## config.mk

```make
export PLATFORM = ihp-sg13g2
export DESIGN_NAME = qar_timer_mc_flat
export DESIGN_NICKNAME = d
export VERILOG_FILES = /design/src/rtl/qar_timer_pkg.sv /design/src/rtl/qar_timer_mc_if.sv /design/src/rtl/qar_timer_channel.sv /design/src/rtl/qar_timer_mc.sv /design/src/flat_wrapper.sv
export SDC_FILE = /design/constraint.sdc
export NUM_CORES = 2
export LEC_CHECK = 0
export ABC_AREA = 0
export BUFFER_PORTS_ARGS = -buffer_cell sg13g2_buf_4
export CORE_MARGIN = 24
export CORE_UTILIZATION = 40
export CTS_CLUSTER_SIZE = 8
export DETAILED_ROUTE_END_ITERATION = 8
export MAX_ROUTING_LAYER = Metal4
export PLACE_DENSITY_LB_ADDON = 0.1
export SLEW_MARGIN = 5
export SYNTH_ARGS = -nofsm -noshare
export SYNTH_HDL_FRONTEND = slang
export SYNTH_SLANG_ARGS = --single-unit
export TNS_END_PERCENT = 10
```

## constraint.sdc

```tcl
create_clock -name clk -period 18.8 [get_ports clk]
set_clock_uncertainty 0.15 [all_clocks]
set_input_delay 3.76 -clock clk [delete_from_list [all_inputs] [get_ports clk]]
set_output_delay 3.76 -clock clk [all_outputs]
set_load 0.01 [all_outputs]
```

## src/rtl/qar_timer_pkg.sv

```systemverilog
// qar_timer_pkg: shared constants for the QAR multi-channel timer.
//   - global register word offsets and the channel window layout
//   - channel MODE encodings
//   - CTRL and STATUS/IRQ_EN bit positions
package qar_timer_pkg;

  // Global register word offsets
  localparam logic [5:0] REG_CTRL     = 6'h00;
  localparam logic [5:0] REG_PRESCALE = 6'h01;
  localparam logic [5:0] REG_COUNT    = 6'h02;
  localparam logic [5:0] REG_TOP      = 6'h03;
  localparam logic [5:0] REG_STATUS   = 6'h04;
  localparam logic [5:0] REG_IRQ_EN   = 6'h05;

  // Channel register window: CH_BASE + CH_STRIDE*i + offset
  localparam int CH_BASE       = 8;
  localparam int CH_STRIDE     = 4;
  localparam int CH_OFF_CTRL   = 0;
  localparam int CH_OFF_CMP    = 1;
  localparam int CH_OFF_PERIOD = 2;
  localparam int CH_OFF_CAP    = 3;

  // CTRL bits
  localparam int CTRL_EN_BIT      = 0;
  localparam int CTRL_ONESHOT_BIT = 1;
  localparam int CTRL_CLR_BIT     = 2;

  // STATUS / IRQ_EN layout
  localparam int ST_WRAP_BIT = 0;
  localparam int ST_EVT_BASE = 8;
  localparam int ST_OVR_BASE = 16;

  typedef enum logic [1:0] {
    MODE_OFF = 2'd0,
    MODE_CMP = 2'd1,
    MODE_CAP = 2'd2,
    MODE_PWM = 2'd3
  } ch_mode_t;

  // Word address of register 'off' in channel 'ch'
  function automatic logic [5:0] ch_addr(input int ch, input int off);
    return 6'(CH_BASE + CH_STRIDE * ch + off);
  endfunction

endpackage

```

## src/rtl/qar_timer_mc_if.sv

```systemverilog
// qar_timer_mc_if: QAR word-addressed register bus.
//   bus_write : write strobe, one cycle per access
//   bus_read  : read enable
//   addr_word : word address
//   wdata     : write data
//   rdata     : combinational read data (slave output)
interface qar_timer_mc_if;
  logic        bus_write;
  logic        bus_read;
  logic [5:0]  addr_word;
  logic [31:0] wdata;
  logic [31:0] rdata;

  modport master (
    output bus_write,
    output bus_read,
    output addr_word,
    output wdata,
    input  rdata
  );

  modport slave (
    input  bus_write,
    input  bus_read,
    input  addr_word,
    input  wdata,
    output rdata
  );
endinterface

```

## src/rtl/qar_timer_channel.sv

```systemverilog
// qar_timer_channel: one timer channel (off / compare / capture / PWM).
//   clk, rst          : clock, asynchronous active-high reset
//   bus_write/bus_read/addr_word/wdata : register bus (channel decodes its own window)
//   count, tick       : shared counter value (pre-update) and prescaled tick
//   capture_in        : asynchronous capture pin
//   evt_pending       : current CH_EVT status bit, used to flag overrun
//   evt, cap_ovr      : single-cycle set pulses for STATUS
//   pwm_out           : registered PWM output
//   rdata             : this channel's contribution to the read OR-mux
module qar_timer_channel
  import qar_timer_pkg::*;
#(
  parameter int CNT_W  = 32,
  parameter int CH_IDX = 0
) (
  input  logic             clk,
  input  logic             rst,
  input  logic             bus_write,
  input  logic             bus_read,
  input  logic [5:0]       addr_word,
  input  logic [31:0]      wdata,
  input  logic [CNT_W-1:0] count,
  input  logic             tick,
  input  logic             capture_in,
  input  logic             evt_pending,
  output logic             evt,
  output logic             cap_ovr,
  output logic             pwm_out,
  output logic [31:0]      rdata
);

  localparam logic [5:0] A_CTRL   = ch_addr(CH_IDX, CH_OFF_CTRL);
  localparam logic [5:0] A_CMP    = ch_addr(CH_IDX, CH_OFF_CMP);
  localparam logic [5:0] A_PERIOD = ch_addr(CH_IDX, CH_OFF_PERIOD);
  localparam logic [5:0] A_CAP    = ch_addr(CH_IDX, CH_OFF_CAP);

  ch_mode_t         mode_reg;
  logic             auto_reload_reg;
  logic             cap_fall_reg;
  logic             pwm_inv_reg;
  logic [CNT_W-1:0] cmp_reg;
  logic [CNT_W-1:0] period_reg;
  logic [CNT_W-1:0] cap_reg;
  logic [1:0]       sync_reg;
  logic             dly_reg;
  logic             edge_reg;
  logic             pwm_reg;

  logic sel_ctrl, sel_cmp, sel_period, sel_cap;
  logic wr_ctrl, wr_cmp, wr_period;
  logic synced, edge_det, cmp_hit, cap_hit, reload;
  logic unused_wdata;

  assign sel_ctrl   = (addr_word == A_CTRL);
  assign sel_cmp    = (addr_word == A_CMP);
  assign sel_period = (addr_word == A_PERIOD);
  assign sel_cap    = (addr_word == A_CAP);

  assign wr_ctrl   = bus_write && sel_ctrl;
  assign wr_cmp    = bus_write && sel_cmp;
  assign wr_period = bus_write && sel_period;

  // Upper write-data bits beyond each field are intentionally ignored.
  assign unused_wdata = ^wdata;

  // Second synchronizer stage feeds the edge detector; the detected edge is
  // registered once more so a pin change sampled at edge n lands in CH_CAP
  // at edge n+3.
  assign synced   = sync_reg[1];
  assign edge_det = cap_fall_reg ? (dly_reg & ~synced) : (synced & ~dly_reg);

  assign cmp_hit = (mode_reg == MODE_CMP) && tick && (count == cmp_reg);
  assign cap_hit = (mode_reg == MODE_CAP) && edge_reg;
  assign reload  = cmp_hit && auto_reload_reg && (period_reg != '0);

  assign evt     = cmp_hit | cap_hit;
  assign cap_ovr = cap_hit & evt_pending;
  assign pwm_out = pwm_reg;

  always_ff @(posedge clk or posedge rst) begin
    if (rst) begin
      mode_reg        <= MODE_OFF;
      auto_reload_reg <= 1'b0;
      cap_fall_reg    <= 1'b0;
      pwm_inv_reg     <= 1'b0;
      cmp_reg         <= '0;
      period_reg      <= '0;
      cap_reg         <= '0;
      sync_reg        <= '0;
      dly_reg         <= 1'b0;
      edge_reg        <= 1'b0;
      pwm_reg         <= 1'b0;
    end else begin
      sync_reg <= {sync_reg[0], capture_in};
      dly_reg  <= synced;
      edge_reg <= edge_det;

      if (wr_ctrl) begin
        mode_reg        <= ch_mode_t'(wdata[1:0]);
        auto_reload_reg <= wdata[2];
        cap_fall_reg    <= wdata[3];
        pwm_inv_reg     <= wdata[4];
      end

      // A bus write to CMP wins over the auto-reload step.
      if (wr_cmp) begin
        cmp_reg <= wdata[CNT_W-1:0];
      end else if (reload) begin
        cmp_reg <= cmp_reg + period_reg;
      end

      if (wr_period) begin
        period_reg <= wdata[CNT_W-1:0];
      end

      if (cap_hit) begin
        cap_reg <= count;
      end

      // CMP=0 never satisfies count<cmp; CMP>TOP_eff always does.
      pwm_reg <= (mode_reg == MODE_PWM) && ((count < cmp_reg) ^ pwm_inv_reg);
    end
  end

  always_comb begin
    rdata = '0;
    if (bus_read) begin
      if (sel_ctrl) begin
        rdata = {27'd0, pwm_inv_reg, cap_fall_reg, auto_reload_reg, mode_reg};
      end else if (sel_cmp) begin
        rdata = 32'(cmp_reg);
      end else if (sel_period) begin
        rdata = 32'(period_reg);
      end else if (sel_cap) begin
        rdata = 32'(cap_reg);
      end
    end
  end

endmodule

```

## src/rtl/qar_timer_mc.sv

```systemverilog
// qar_timer_mc: multi-channel timer peripheral on the QAR register bus.
//   clk, rst   : clock, asynchronous active-high reset
//   bus        : qar_timer_mc_if slave (bus_write, bus_read, addr_word, wdata, rdata)
//   capture_in : asynchronous capture pins, one per channel
//   pwm_out    : registered PWM outputs, one per channel
//   irq        : |(STATUS & IRQ_EN), combinational from flops
// Holds the prescaler, COUNT/TOP, STATUS/IRQ_EN, global decode and the
// rdata OR-mux; per-channel logic lives in qar_timer_channel.
module qar_timer_mc
  import qar_timer_pkg::*;
#(
  parameter int CNT_W  = 32,
  parameter int NUM_CH = 4,
  parameter int PRE_W  = 16
) (
  input  logic              clk,
  input  logic              rst,
  qar_timer_mc_if.slave     bus,
  input  logic [NUM_CH-1:0] capture_in,
  output logic [NUM_CH-1:0] pwm_out,
  output logic              irq
);

  logic              en_reg;
  logic              oneshot_reg;
  logic [PRE_W-1:0]  prescale_reg;
  logic [PRE_W-1:0]  pre_cnt_reg;
  logic [CNT_W-1:0]  count_reg;
  logic [CNT_W-1:0]  top_reg;
  logic              wrap_reg;
  logic [NUM_CH-1:0] evt_reg;
  logic [NUM_CH-1:0] ovr_reg;
  logic              irq_wrap_en_reg;
  logic [NUM_CH-1:0] irq_evt_en_reg;
  logic [NUM_CH-1:0] irq_ovr_en_reg;

  logic wr_ctrl, wr_prescale, wr_count, wr_top, wr_status, wr_irq_en;
  logic clr, tick, at_top, ctr_step;
  logic [CNT_W-1:0]  top_eff;
  logic [NUM_CH-1:0] ch_evt, ch_ovr, evt_clr, ovr_clr;
  logic              wrap_clr;
  logic [31:0]       ch_rdata [NUM_CH];
  logic [31:0]       status_word, irq_en_word, rdata_mux;

  assign wr_ctrl     = bus.bus_write && (bus.addr_word == REG_CTRL);
  assign wr_prescale = bus.bus_write && (bus.addr_word == REG_PRESCALE);
  assign wr_count    = bus.bus_write && (bus.addr_word == REG_COUNT);
  assign wr_top      = bus.bus_write && (bus.addr_word == REG_TOP);
  assign wr_status   = bus.bus_write && (bus.addr_word == REG_STATUS);
  assign wr_irq_en   = bus.bus_write && (bus.addr_word == REG_IRQ_EN);

  assign clr     = wr_ctrl && bus.wdata[CTRL_CLR_BIT];
  assign top_eff = (top_reg == '0) ? '1 : top_reg;
  assign tick    = en_reg && (pre_cnt_reg == prescale_reg);
  assign at_top  = (count_reg == top_eff);
  // Tick as seen by the counter: a COUNT write or CLR overrides it.
  assign ctr_step = tick && !clr && !wr_count;

  assign wrap_clr = wr_status && bus.wdata[ST_WRAP_BIT];
  assign evt_clr  = wr_status ? bus.wdata[ST_EVT_BASE +: NUM_CH] : '0;
  assign ovr_clr  = wr_status ? bus.wdata[ST_OVR_BASE +: NUM_CH] : '0;

  always_ff @(posedge clk or posedge rst) begin
    if (rst) begin
      en_reg          <= 1'b0;
      oneshot_reg     <= 1'b0;
      prescale_reg    <= '0;
      pre_cnt_reg     <= '0;
      count_reg       <= '0;
      top_reg         <= '0;
      wrap_reg        <= 1'b0;
      evt_reg         <= '0;
      ovr_reg         <= '0;
      irq_wrap_en_reg <= 1'b0;
      irq_evt_en_reg  <= '0;
      irq_ovr_en_reg  <= '0;
    end else begin
      // A CTRL write (EN=1 or otherwise) wins over the one-shot auto-clear.
      if (wr_ctrl) begin
        en_reg      <= bus.wdata[CTRL_EN_BIT];
        oneshot_reg <= bus.wdata[CTRL_ONESHOT_BIT];
      end else if (ctr_step && at_top && oneshot_reg) begin
        en_reg <= 1'b0;
      end

      if (wr_prescale) prescale_reg <= bus.wdata[PRE_W-1:0];
      if (wr_top)      top_reg      <= bus.wdata[CNT_W-1:0];

      if (!en_reg || clr || tick) begin
        pre_cnt_reg <= '0;
      end else begin
        pre_cnt_reg <= pre_cnt_reg + PRE_W'(1);
      end

      if (wr_count) begin
        count_reg <= bus.wdata[CNT_W-1:0];
      end else if (clr) begin
        count_reg <= '0;
      end else if (tick) begin
        count_reg <= at_top ? '0 : count_reg + CNT_W'(1);
      end

      // Hardware set beats the W1C clear.
      wrap_reg <= (wrap_reg & ~wrap_clr) | (ctr_step & at_top);
      evt_reg  <= (evt_reg & ~evt_clr) | ch_evt;
      ovr_reg  <= (ovr_reg & ~ovr_clr) | ch_ovr;

      if (wr_irq_en) begin
        irq_wrap_en_reg <= bus.wdata[ST_WRAP_BIT];
        irq_evt_en_reg  <= bus.wdata[ST_EVT_BASE +: NUM_CH];
        irq_ovr_en_reg  <= bus.wdata[ST_OVR_BASE +: NUM_CH];
      end
    end
  end

  assign irq = (wrap_reg & irq_wrap_en_reg) |
               (|(evt_reg & irq_evt_en_reg)) |
               (|(ovr_reg & irq_ovr_en_reg));

  for (genvar gi = 0; gi < NUM_CH; gi++) begin : g_ch
    qar_timer_channel #(
      .CNT_W  (CNT_W),
      .CH_IDX (gi)
    ) u_ch (
      .clk         (clk),
      .rst         (rst),
      .bus_write   (bus.bus_write),
      .bus_read    (bus.bus_read),
      .addr_word   (bus.addr_word),
      .wdata       (bus.wdata),
      .count       (count_reg),
      .tick        (tick),
      .capture_in  (capture_in[gi]),
      .evt_pending (evt_reg[gi]),
      .evt         (ch_evt[gi]),
      .cap_ovr     (ch_ovr[gi]),
      .pwm_out     (pwm_out[gi]),
      .rdata       (ch_rdata[gi])
    );
  end

  always_comb begin
    status_word                           = '0;
    status_word[ST_WRAP_BIT]              = wrap_reg;
    status_word[ST_EVT_BASE +: NUM_CH]    = evt_reg;
    status_word[ST_OVR_BASE +: NUM_CH]    = ovr_reg;
    irq_en_word                           = '0;
    irq_en_word[ST_WRAP_BIT]              = irq_wrap_en_reg;
    irq_en_word[ST_EVT_BASE +: NUM_CH]    = irq_evt_en_reg;
    irq_en_word[ST_OVR_BASE +: NUM_CH]    = irq_ovr_en_reg;
  end

  always_comb begin
    rdata_mux = '0;
    if (bus.bus_read) begin
      case (bus.addr_word)
        REG_CTRL:     rdata_mux = {30'd0, oneshot_reg, en_reg};
        REG_PRESCALE: rdata_mux = 32'(prescale_reg);
        REG_COUNT:    rdata_mux = 32'(count_reg);
        REG_TOP:      rdata_mux = 32'(top_reg);
        REG_STATUS:   rdata_mux = status_word;
        REG_IRQ_EN:   rdata_mux = irq_en_word;
        default:      rdata_mux = '0;
      endcase
    end
    // Channels drive zero unless their own window is being read.
    for (int i = 0; i < NUM_CH; i++) begin
      rdata_mux = rdata_mux | ch_rdata[i];
    end
  end

  assign bus.rdata = rdata_mux;

endmodule

```

## src/flat_wrapper.sv

```systemverilog
// flat-port wrapper written by rule: the top's interface ports become plain ports
module qar_timer_mc_flat import qar_timer_pkg::*;
#(
  parameter int CNT_W  = 32,
  parameter int NUM_CH = 4,
  parameter int PRE_W  = 16
)
  (clk, rst, capture_in, pwm_out, irq, bus_bus_write, bus_bus_read, bus_addr_word, bus_wdata, bus_rdata);
  qar_timer_mc_if bus_i ();
  input  logic clk;
  input  logic rst;
  input  logic [NUM_CH-1:0] capture_in;
  output logic [NUM_CH-1:0] pwm_out;
  output logic irq;
  input wire logic [$bits(bus_i.bus_write)-1:0] bus_bus_write;
  input wire logic [$bits(bus_i.bus_read)-1:0] bus_bus_read;
  input wire logic [$bits(bus_i.addr_word)-1:0] bus_addr_word;
  input wire logic [$bits(bus_i.wdata)-1:0] bus_wdata;
  output wire logic [$bits(bus_i.rdata)-1:0] bus_rdata;
  assign bus_i.bus_write = bus_bus_write;
  assign bus_i.bus_read = bus_bus_read;
  assign bus_i.addr_word = bus_addr_word;
  assign bus_i.wdata = bus_wdata;
  assign bus_rdata = bus_i.rdata;
  qar_timer_mc #(.CNT_W(CNT_W), .NUM_CH(NUM_CH), .PRE_W(PRE_W)) u_core (.clk(clk), .rst(rst), .bus(bus_i), .capture_in(capture_in), .pwm_out(pwm_out), .irq(irq));
endmodule
```

## ihp-sg13g2_excerpts/config.mk

```make
# Some lines of ihp-sg13g2/config.mk
# The design's config.mk overrides what is set with ?=.
export DONT_USE_CELLS += \
sg13g2_lgcp_1 \
sg13g2_sighold \
sg13g2_slgcp_1 \
sg13g2_dfrbp_2
export CORE_MARGIN ?= 17.5
export PLACE_DENSITY ?= 0.65
export MIN_ROUTING_LAYER    ?= Metal2
export MAX_ROUTING_LAYER    ?= Metal5
```

## ihp-sg13g2_excerpts/tech.lef

```lef
# Some lines of ihp-sg13g2/lef/sg13g2_tech.lef
LAYER Metal1
  TYPE ROUTING ;
  DIRECTION HORIZONTAL ;
  PITCH 0.42 ;
  WIDTH 0.16 ;
END Metal1
LAYER Metal2
  TYPE ROUTING ;
  DIRECTION VERTICAL ;
  PITCH 0.48 ;
  WIDTH 0.20 ;
END Metal2
LAYER Metal3
  TYPE ROUTING ;
  DIRECTION HORIZONTAL ;
  PITCH 0.42 ;
  WIDTH 0.20 ;
END Metal3
LAYER Metal4
  TYPE ROUTING ;
  DIRECTION VERTICAL ;
  PITCH 0.48 ;
  WIDTH 0.20 ;
END Metal4
LAYER Metal5
  TYPE ROUTING ;
  DIRECTION HORIZONTAL ;
  PITCH 0.42 ;
  WIDTH 0.20 ;
END Metal5
# Some lines of ihp-sg13g2/lef/sg13g2_stdcell.lef
SITE CoreSite
  CLASS CORE ;
  SIZE 0.48 BY 3.78 ;
END CoreSite
```

## ihp-sg13g2_excerpts/setRC.tcl

```tcl
# Some lines of ihp-sg13g2/setRC.tcl
# Resistance in kohm and capacitance in pF, per um of wire. Final timing uses extracted values instead.
set_layer_rc -layer Metal2 -resistance 2.53519E-03 -capacitance 1.69121E-04
set_layer_rc -layer Metal3 -resistance 1.54329E-03 -capacitance 1.82832E-04
set_layer_rc -layer Metal4 -resistance 6.31424E-04 -capacitance 1.66454E-04
set_layer_rc -layer Metal5 -resistance 6.84051E-04 -capacitance 8.57431E-05
set_wire_rc -signal -resistance 2.07259E-03 -capacitance 1.73072E-04
set_wire_rc -clock -resistance 2.48603E-03 -capacitance 1.44812E-04
```

## ihp-sg13g2_excerpts/cells.lib

```liberty
/* Parts of the Liberty data used for synthesis and timing (excerpt, values as in the source).
   Cells: for some kinds of gate, the type with the most total area after synthesis. It also covers
   part of the worst setup path after layout. Some of that path's arcs have their delay table, with
   only the index points near the path's slews and loads. Where several tables fit an arc's edges,
   the slowest sets its delay; tables that set no delay on this path are left out. Everything else
   is left out. */
/* ihp-sg13g2/lib/sg13g2_stdcell_typ_1p20V_25C.lib */
library (sg13g2_stdcell_typ_1p20V_25C) {
  delay_model : table_lookup;
  capacitive_load_unit (1,pf);
  leakage_power_unit : "1pW";
  time_unit : "1ns";
  voltage_unit : "1V";
  nom_temperature : 25;
  nom_voltage : 1.2;
  operating_conditions (sg13g2_stdcell_typ_1p20V_25C) {
    process : 1;
    temperature : 25;
    voltage : 1.2;
  }
  lu_table_template (TIMING_DELAY_7x7ds1) {
    variable_1 : input_net_transition;
    variable_2 : total_output_net_capacitance;
  }
  cell (sg13g2_a22oi_1) {
    area : 10.8486;
    cell_leakage_power : 138.865;
    pin (Y) {
      direction : "output";
      function : "!((A1*A2)+(B1*B2))";
      timing () {
        related_pin : "B1";
        timing_sense : negative_unate;
        timing_type : combinational;
        when : "(A1 * !A2)";
        cell_fall (TIMING_DELAY_7x7ds1) {
          index_1 ("0.174, 0.3294");
          index_2 ("0.001, 0.0234, 0.039");
          values ( \
            "0.0807496, 0.201356, 0.269038", \
            "0.101953, 0.253105, 0.329126" \
          );
        }
      }
    }
    pin (A1) {
      direction : "input";
      capacitance : 0.00310361;
      rise_capacitance : 0.00308057;
      fall_capacitance : 0.00312665;
    }
    pin (A2) {
      direction : "input";
      capacitance : 0.00309569;
      rise_capacitance : 0.00314706;
      fall_capacitance : 0.00304433;
    }
    pin (B1) {
      direction : "input";
      capacitance : 0.00303787;
      rise_capacitance : 0.00317505;
      fall_capacitance : 0.0029007;
    }
    pin (B2) {
      direction : "input";
      capacitance : 0.00301539;
      rise_capacitance : 0.00307879;
      fall_capacitance : 0.002952;
    }
  }
  cell (sg13g2_buf_1) {
    area : 7.2576;
    cell_leakage_power : 110.317;
    pin (X) {
      direction : "output";
      function : "A";
    }
    pin (A) {
      direction : "input";
      capacitance : 0.00226339;
      rise_capacitance : 0.00229273;
      fall_capacitance : 0.00223405;
    }
  }
  cell (sg13g2_buf_4) {
    area : 14.5152;
    pin (X) {
      direction : "output";
      function : "A";
      timing () {
        related_pin : "A";
        timing_sense : positive_unate;
        timing_type : combinational;
        cell_fall (TIMING_DELAY_7x7ds1) {
          index_1 ("0.0186, 0.0966");
          index_2 ("0.001, 0.0936");
          values ( \
            "0.0624446, 0.126646", \
            "0.0998451, 0.165055" \
          );
        }
      }
    }
    pin (A) {
      direction : "input";
      capacitance : 0.00370215;
      rise_capacitance : 0.0038592;
      fall_capacitance : 0.00354511;
    }
  }
  cell (sg13g2_dfrbpq_1) {
    area : 48.9888;
    cell_leakage_power : 510.516;
    pin (Q) {
      direction : "output";
      function : "IQ";
    }
    pin (CLK) {
      direction : "input";
      capacitance : 0.00276968;
      rise_capacitance : 0.00296935;
      fall_capacitance : 0.00253673;
    }
    pin (D) {
      direction : "input";
      capacitance : 0.00141962;
      rise_capacitance : 0.00140953;
      fall_capacitance : 0.00142972;
    }
    pin (RESET_B) {
      direction : "input";
      capacitance : 0.00508666;
      rise_capacitance : 0.00509659;
      fall_capacitance : 0.00507838;
    }
    ff (IQ,IQN) {
      clear : "RESET_B'";
      clocked_on : "CLK";
      next_state : "D";
    }
  }
  cell (sg13g2_mux2_1) {
    area : 18.144;
    cell_leakage_power : 246.339;
    pin (X) {
      direction : "output";
      function : "(!S*A0)+(S*A1)";
    }
    pin (A0) {
      direction : "input";
      capacitance : 0.00278055;
      rise_capacitance : 0.00282301;
      fall_capacitance : 0.00273808;
    }
    pin (A1) {
      direction : "input";
      capacitance : 0.00288461;
      rise_capacitance : 0.0029269;
      fall_capacitance : 0.00284232;
    }
    pin (S) {
      direction : "input";
      capacitance : 0.00505031;
      rise_capacitance : 0.00509659;
      fall_capacitance : 0.00500403;
    }
  }
  cell (sg13g2_nand2b_1) {
    area : 9.072;
    pin (Y) {
      direction : "output";
      function : "!(!A_N*B)";
      timing () {
        related_pin : "B";
        timing_sense : negative_unate;
        timing_type : combinational;
        cell_fall (TIMING_DELAY_7x7ds1) {
          index_1 ("0.0966, 0.174");
          index_2 ("0.001, 0.0234, 0.039");
          values ( \
            "0.0611691, 0.167966, 0.232847", \
            "0.0754259, 0.198831, 0.266945" \
          );
        }
      }
    }
    pin (A_N) {
      direction : "input";
      capacitance : 0.00224218;
      rise_capacitance : 0.0022721;
      fall_capacitance : 0.00221226;
    }
    pin (B) {
      direction : "input";
      capacitance : 0.00302537;
      rise_capacitance : 0.00314371;
      fall_capacitance : 0.00290704;
    }
  }
  cell (sg13g2_nor3_1) {
    area : 9.072;
    pin (Y) {
      direction : "output";
      function : "!(A+B+C)";
      timing () {
        related_pin : "C";
        timing_sense : negative_unate;
        timing_type : combinational;
        cell_rise (TIMING_DELAY_7x7ds1) {
          index_1 ("0.0186, 0.0966, 0.174, 0.3294");
          index_2 ("0.039, 0.0648");
          values ( \
            "0.392517, 0.618077", \
            "0.42247, 0.648649", \
            "0.452484, 0.678887", \
            "0.516709, 0.74326" \
          );
        }
      }
    }
    pin (A) {
      direction : "input";
      capacitance : 0.00301098;
      rise_capacitance : 0.00297013;
      fall_capacitance : 0.00305182;
    }
    pin (B) {
      direction : "input";
      capacitance : 0.00302226;
      rise_capacitance : 0.00301265;
      fall_capacitance : 0.00303188;
    }
    pin (C) {
      direction : "input";
      capacitance : 0.00289876;
      rise_capacitance : 0.00297618;
      fall_capacitance : 0.00282134;
    }
  }
  cell (sg13g2_o21ai_1) {
    area : 9.072;
    cell_leakage_power : 126.64;
    pin (Y) {
      direction : "output";
      function : "!((A1+A2)*B1)";
      timing () {
        related_pin : "A2";
        timing_sense : negative_unate;
        timing_type : combinational;
        cell_fall (TIMING_DELAY_7x7ds1) {
          index_1 ("0.0186, 0.0966");
          index_2 ("0.001, 0.0234");
          values ( \
            "0.0393224, 0.133673", \
            "0.0625656, 0.168741" \
          );
        }
      }
    }
    pin (A1) {
      direction : "input";
      capacitance : 0.00337155;
      rise_capacitance : 0.00346418;
      fall_capacitance : 0.00327892;
    }
    pin (A2) {
      direction : "input";
      capacitance : 0.0033406;
      rise_capacitance : 0.00352754;
      fall_capacitance : 0.00315366;
    }
    pin (B1) {
      direction : "input";
      capacitance : 0.00320963;
      rise_capacitance : 0.00329962;
      fall_capacitance : 0.00311964;
    }
  }
}
```

======== Cells and area after synthesis, for the excerpt's cell types ========
instances and area
  cell type         count  total area (µm²)
  dfrbpq_1          540    26,454.0
  buf_1             621    4,507.0
  a22oi_1           360    3,905.5
  o21ai_1           417    3,783.0
  mux2_1            203    3,683.2
  nand2b_1          84     762.0
  nor3_1            76     689.5
  buf_4             14     203.2
  other types (27)  2,163  20,471.9
  all cells         4,478  64,459.3

======== Cell delays on the worst setup path of the routed design ========
Loads are pin plus wire capacitance. Wire resistance can move a delay away from a plain table lookup.
launch
  path type ............................... input to output
  arrival at the input port ............... 3.7600 ns
arcs
  cell type  pins     edges         input wire delay (ns)  slew at the input (ns)  output load (pF)  arc delay (ns)
  buf_4      A to X   fall to fall  0.0001                 0.0002                  0.0138            0.0624
  nor2_1     A to Y   fall to rise  0.0002                 0.0245                  0.0177            0.1416
  nand2b_1   B to Y   rise to fall  0.0003                 0.1590                  0.0156            0.1506
  nor3_1     C to Y   fall to rise  0.0002                 0.1153                  0.0509            0.5334
  buf_1      A to X   rise to rise  0.0013                 0.6495                  0.0806            0.4052
  buf_1      A to X   rise to rise  0.0059                 0.3325                  0.0595            0.3024
  a22oi_1    B1 to Y  rise to fall  0.0019                 0.2470                  0.0043            0.1108
  nand4_1    C to Y   fall to rise  0.0000                 0.0871                  0.0054            0.0755
  o21ai_1    A2 to Y  rise to fall  0.0000                 0.0575                  0.0232            0.1499
  inv_1      A to Y   fall to rise  0.0006                 0.1892                  0.0075            0.0840
  buf_4      A to X   rise to rise  0.0001                 0.0661                  0.0135            0.1065
at the end point
  arrival ................................. 5.8932 ns
  required time ........................... 14.8900 ns
  slack ................................... 8.9968 ns

==> run metrics <==
status=complete, but fails checks; violations in the final reports=fanout limit; GRT Total Usage=0.174; post-CTS resize count=0; clock latency at the later pin of the worst-skew pair=0.35 ns; CTS sink count=540; clock edge transition at the registers on the reported setup and hold paths=0.02 ns; Post-DP HPWL=162000 µm; violation count after the first detailed-routing iteration=2654; synthesized area per cell=14.4 µm²; maximum operating frequency=0.102 GHz; Port Buffer Count=82; Fill cells=9837; placed inst area=0.0637 mm²; max-slew violations=0; portion of the post-synthesis area used by sequential elements=0.410; worst supply voltage drop on vdd=1.77 mV; fraction of layout instances using a drive strength above 1=0.0459; Period minus WS final=9.80 ns; number of storage elements in the synthesis netlist=540; syn_nets=4524; Placed Cells=4326; Layout Nets=4459; pin slew with the least headroom to its limit=1.14 ns; mapped cell area=0.0645 mm²; wire length of the first global-routing pass=282000 µm; reported leakage power=6040 nW; area share of the largest cell type after synthesis=0.410; horizontal extent of the die=449 µm; endpoint type of the worst setup path=primary output; highest net fanout along the worst path=8; maximum number of buffers from clock root to sink=3; vias in the first global route=32200; Area contributors post-synth=dfrbpq_1 41%, buf_1 7.0%, a22oi_1 6.1%; overall die area=0.202 mm²; power after layout=3.58 mW; Antenna Diode Count=0; post-route design area=0.0681 mm²; Ys Warns=1; number of hold violations in the final report=0; worst relative slew slack=0.544; vias=32800; total wirelength of the detailed-routed design=202000 µm; Crit path max-delay family=buffers and inverters; number of buffer and inverter stages on the critical path=5; category of the worst setup path launch point=input pin; delay of the slowest cell on the worst path=0.53 ns; chip height=449 µm; global route total overflow=0; boundary pin count=83; area added between synthesis and finish=5.67%; Wirelength per Cell=45.6 µm; setup tns final=0 ns; n_taps=0; Critical Path AT=5.89 ns; count of unique library cells instantiated by Yosys=35; router iterations before antenna repair=5; antenna violations before repair=0; pins over their fanout limit=1; post-route fraction of the period consumed by the critical path=0.521; CTS Hold Buffers Added=0; post-CTS setup buffer count=0; unrepaired setup endpoints after global routing=false; Metal4 routing resource usage after global routing=0.00547; cell chosen for the clock root=buf_16; number of H-tree levels=4; Metal3 track demand over resource=0.225; largest net degree at the start of global routing=17; number of cell rows=105; DRC violation count after routing=0; power density cells=52.6 mW/mm²; max-cap violation count=0; effective utilization at floorplan=0.405; Hold/Removal Path Class=flop to flop; Most Used Layer, Global Route=Metal2; largest area contributor in the synthesized netlist=dfrbpq_1; number of standard cells after synthesis=4478; antenna violation net count after detailed routing=0; global-route track usage on Metal2=0.280; TritonCTS clock tree=done; mean number of vias per cell=7.42; critical path cell sequence=buf_4 -> nor2_1 -> nand2b_1 -> nor3_1 -> buf_1 -> buf_1 -> a22oi_1 -> nand4_1 -> o21ai_1 -> inv_1 -> buf_4; gpl congestion=0.652; final cell count without fillers=4424; final setup fails=0; number of buffers inserted during clock tree synthesis=85; core outline area=0.159 mm²; Req. time, crit path=14.89 ns; crit path kind=input pin to primary output; cell type of the slowest stage on the worst timing path=nor3_1
-- worst reg2reg max path: cells and delay by family, from the launching register on --
kind | cells | stage delay, ns
compound gates | 14 | 3.13
flops | 1 | 0.26
simple gates | 5 | 0.86
-- cell usage after synthesis --
cell / count
buf_2: 34
nand3_1: 98
a21o_1: 53
nor2_2: 3
a22oi_1: 360
a221oi_1: 36
nor2b_1: 36
or2_1: 54
nor4_2: 4
xnor2_1: 191
a21oi_2: 7
inv_1: 172
mux2_1: 203
dfrbpq_1: 540
a21oi_1: 239
nand2b_1: 84
xor2_1: 135
and2_1: 54
nand4_1: 100
a21o_2: 1
nor3_2: 5
nand2_1: 449
buf_8: 5
nor4_1: 71
nand2_2: 3
and4_1: 11
or3_1: 9
nor2_1: 354
buf_4: 14
and3_1: 16
nor3_1: 76
or4_1: 5
buf_1: 621
nand3b_1: 18
o21ai_1: 417
-- layout make-up --
| type | count | area, µm² | share of cell area |
|---|---|---|---|
| clock buffers | 97 | 4400 | 0.0646 |
| flip-flops and latches | 540 | 26500 | 0.388 |
| clock inverters | 1 | 10.9 | 0.000160 |
| multi-input cells | 3092 | 31900 | 0.469 |
| inverters | 172 | 936 | 0.0137 |
| repair buffers | 522 | 4380 | 0.0643 |
-- cell usage in the layout (no fill, tap or decap) --
master | netlist | routed
a21o_1 | 53 | 53
a21o_2 | 1 | 1
a21oi_1 | 239 | 239
a21oi_2 | 7 | 7
a221oi_1 | 36 | 36
a22oi_1 | 360 | 360
and2_1 | 54 | 54
and3_1 | 16 | 16
and4_1 | 11 | 11
buf_1 | 621 | 440
buf_16 | 0 | 97
buf_4 | 14 | 82
dfrbpq_1 | 540 | 540
inv_1 | 172 | 172
inv_4 | 0 | 1
mux2_1 | 203 | 203
nand2_1 | 449 | 449
nand2_2 | 3 | 3
nand2b_1 | 84 | 84
nand3_1 | 98 | 98
nand3b_1 | 18 | 18
nand4_1 | 100 | 100
nor2_1 | 354 | 354
nor2_2 | 3 | 3
nor2b_1 | 36 | 36
nor3_1 | 76 | 76
nor3_2 | 5 | 5
nor4_1 | 71 | 71
nor4_2 | 4 | 4
o21ai_1 | 417 | 417
or2_1 | 54 | 54
or3_1 | 9 | 9
or4_1 | 5 | 5
xnor2_1 | 191 | 191
xor2_1 | 135 | 135
-- logic make-up (layout without fill, tap and decap cells) --
logic type             after synthesis  count (layout)  synth area share
XOR/XNOR                           326             326            0.0734
AO/OA/AOI/OAI                     1113            1113             0.173
buffers and inverters              846             792            0.0942
AND/OR/NAND/NOR                   1450            1450             0.192
multiplexers                       203             203            0.0571
flip-flops                         540             540             0.410
-- power breakdown --
group          switching, mW  total [mW]  internal [mW]
Sequential             0.164        1.87           1.71
Combinational          0.330       0.565          0.235
Clock                  0.391        1.15          0.749
-- layer usage --
metal,routed length (µm),vias to the layer above
Metal3,99300,1332
Metal5,0,-
Metal2,91300,16000
Metal4,11300,0
Metal1,-,15500
-- metrics by stage --
stage	util	hold slack (ns)	setup WS, ns
after floorplan	-	0.0336	5.62
after global placement	0.400	0.0343	9.04
after detailed placement	0.400	0.0342	9.00
after CTS	0.428	0.0415	9.00
after global routing	0.428	0.0488	8.89
final	0.428	0.0409	9.00
-- final timing paths --
path	depth (start not counted)	slack (ns)	endpoint	start
setup reg to reg	19	14.29	u_core.g_ch[1].u_ch.cmp_reg[31]	u_core.g_ch[1].u_ch.cmp_reg[0]
min in group asynchronous	2	3.64	u_core.g_ch[1].u_ch.sync_reg[0]	rst
setup / recovery	11	9.00	bus_rdata[19]	bus_addr_word[4]
max in group asynchronous	11	12.84	u_core.g_ch[0].u_ch.period_reg[20]	rst
hold / removal	0	0.04	u_core.g_ch[1].u_ch.sync_reg[1]	u_core.g_ch[1].u_ch.sync_reg[0]
hold reg to reg	0	0.04	u_core.g_ch[1].u_ch.sync_reg[1]	u_core.g_ch[1].u_ch.sync_reg[0]
(Power assumes the default switching activity.)
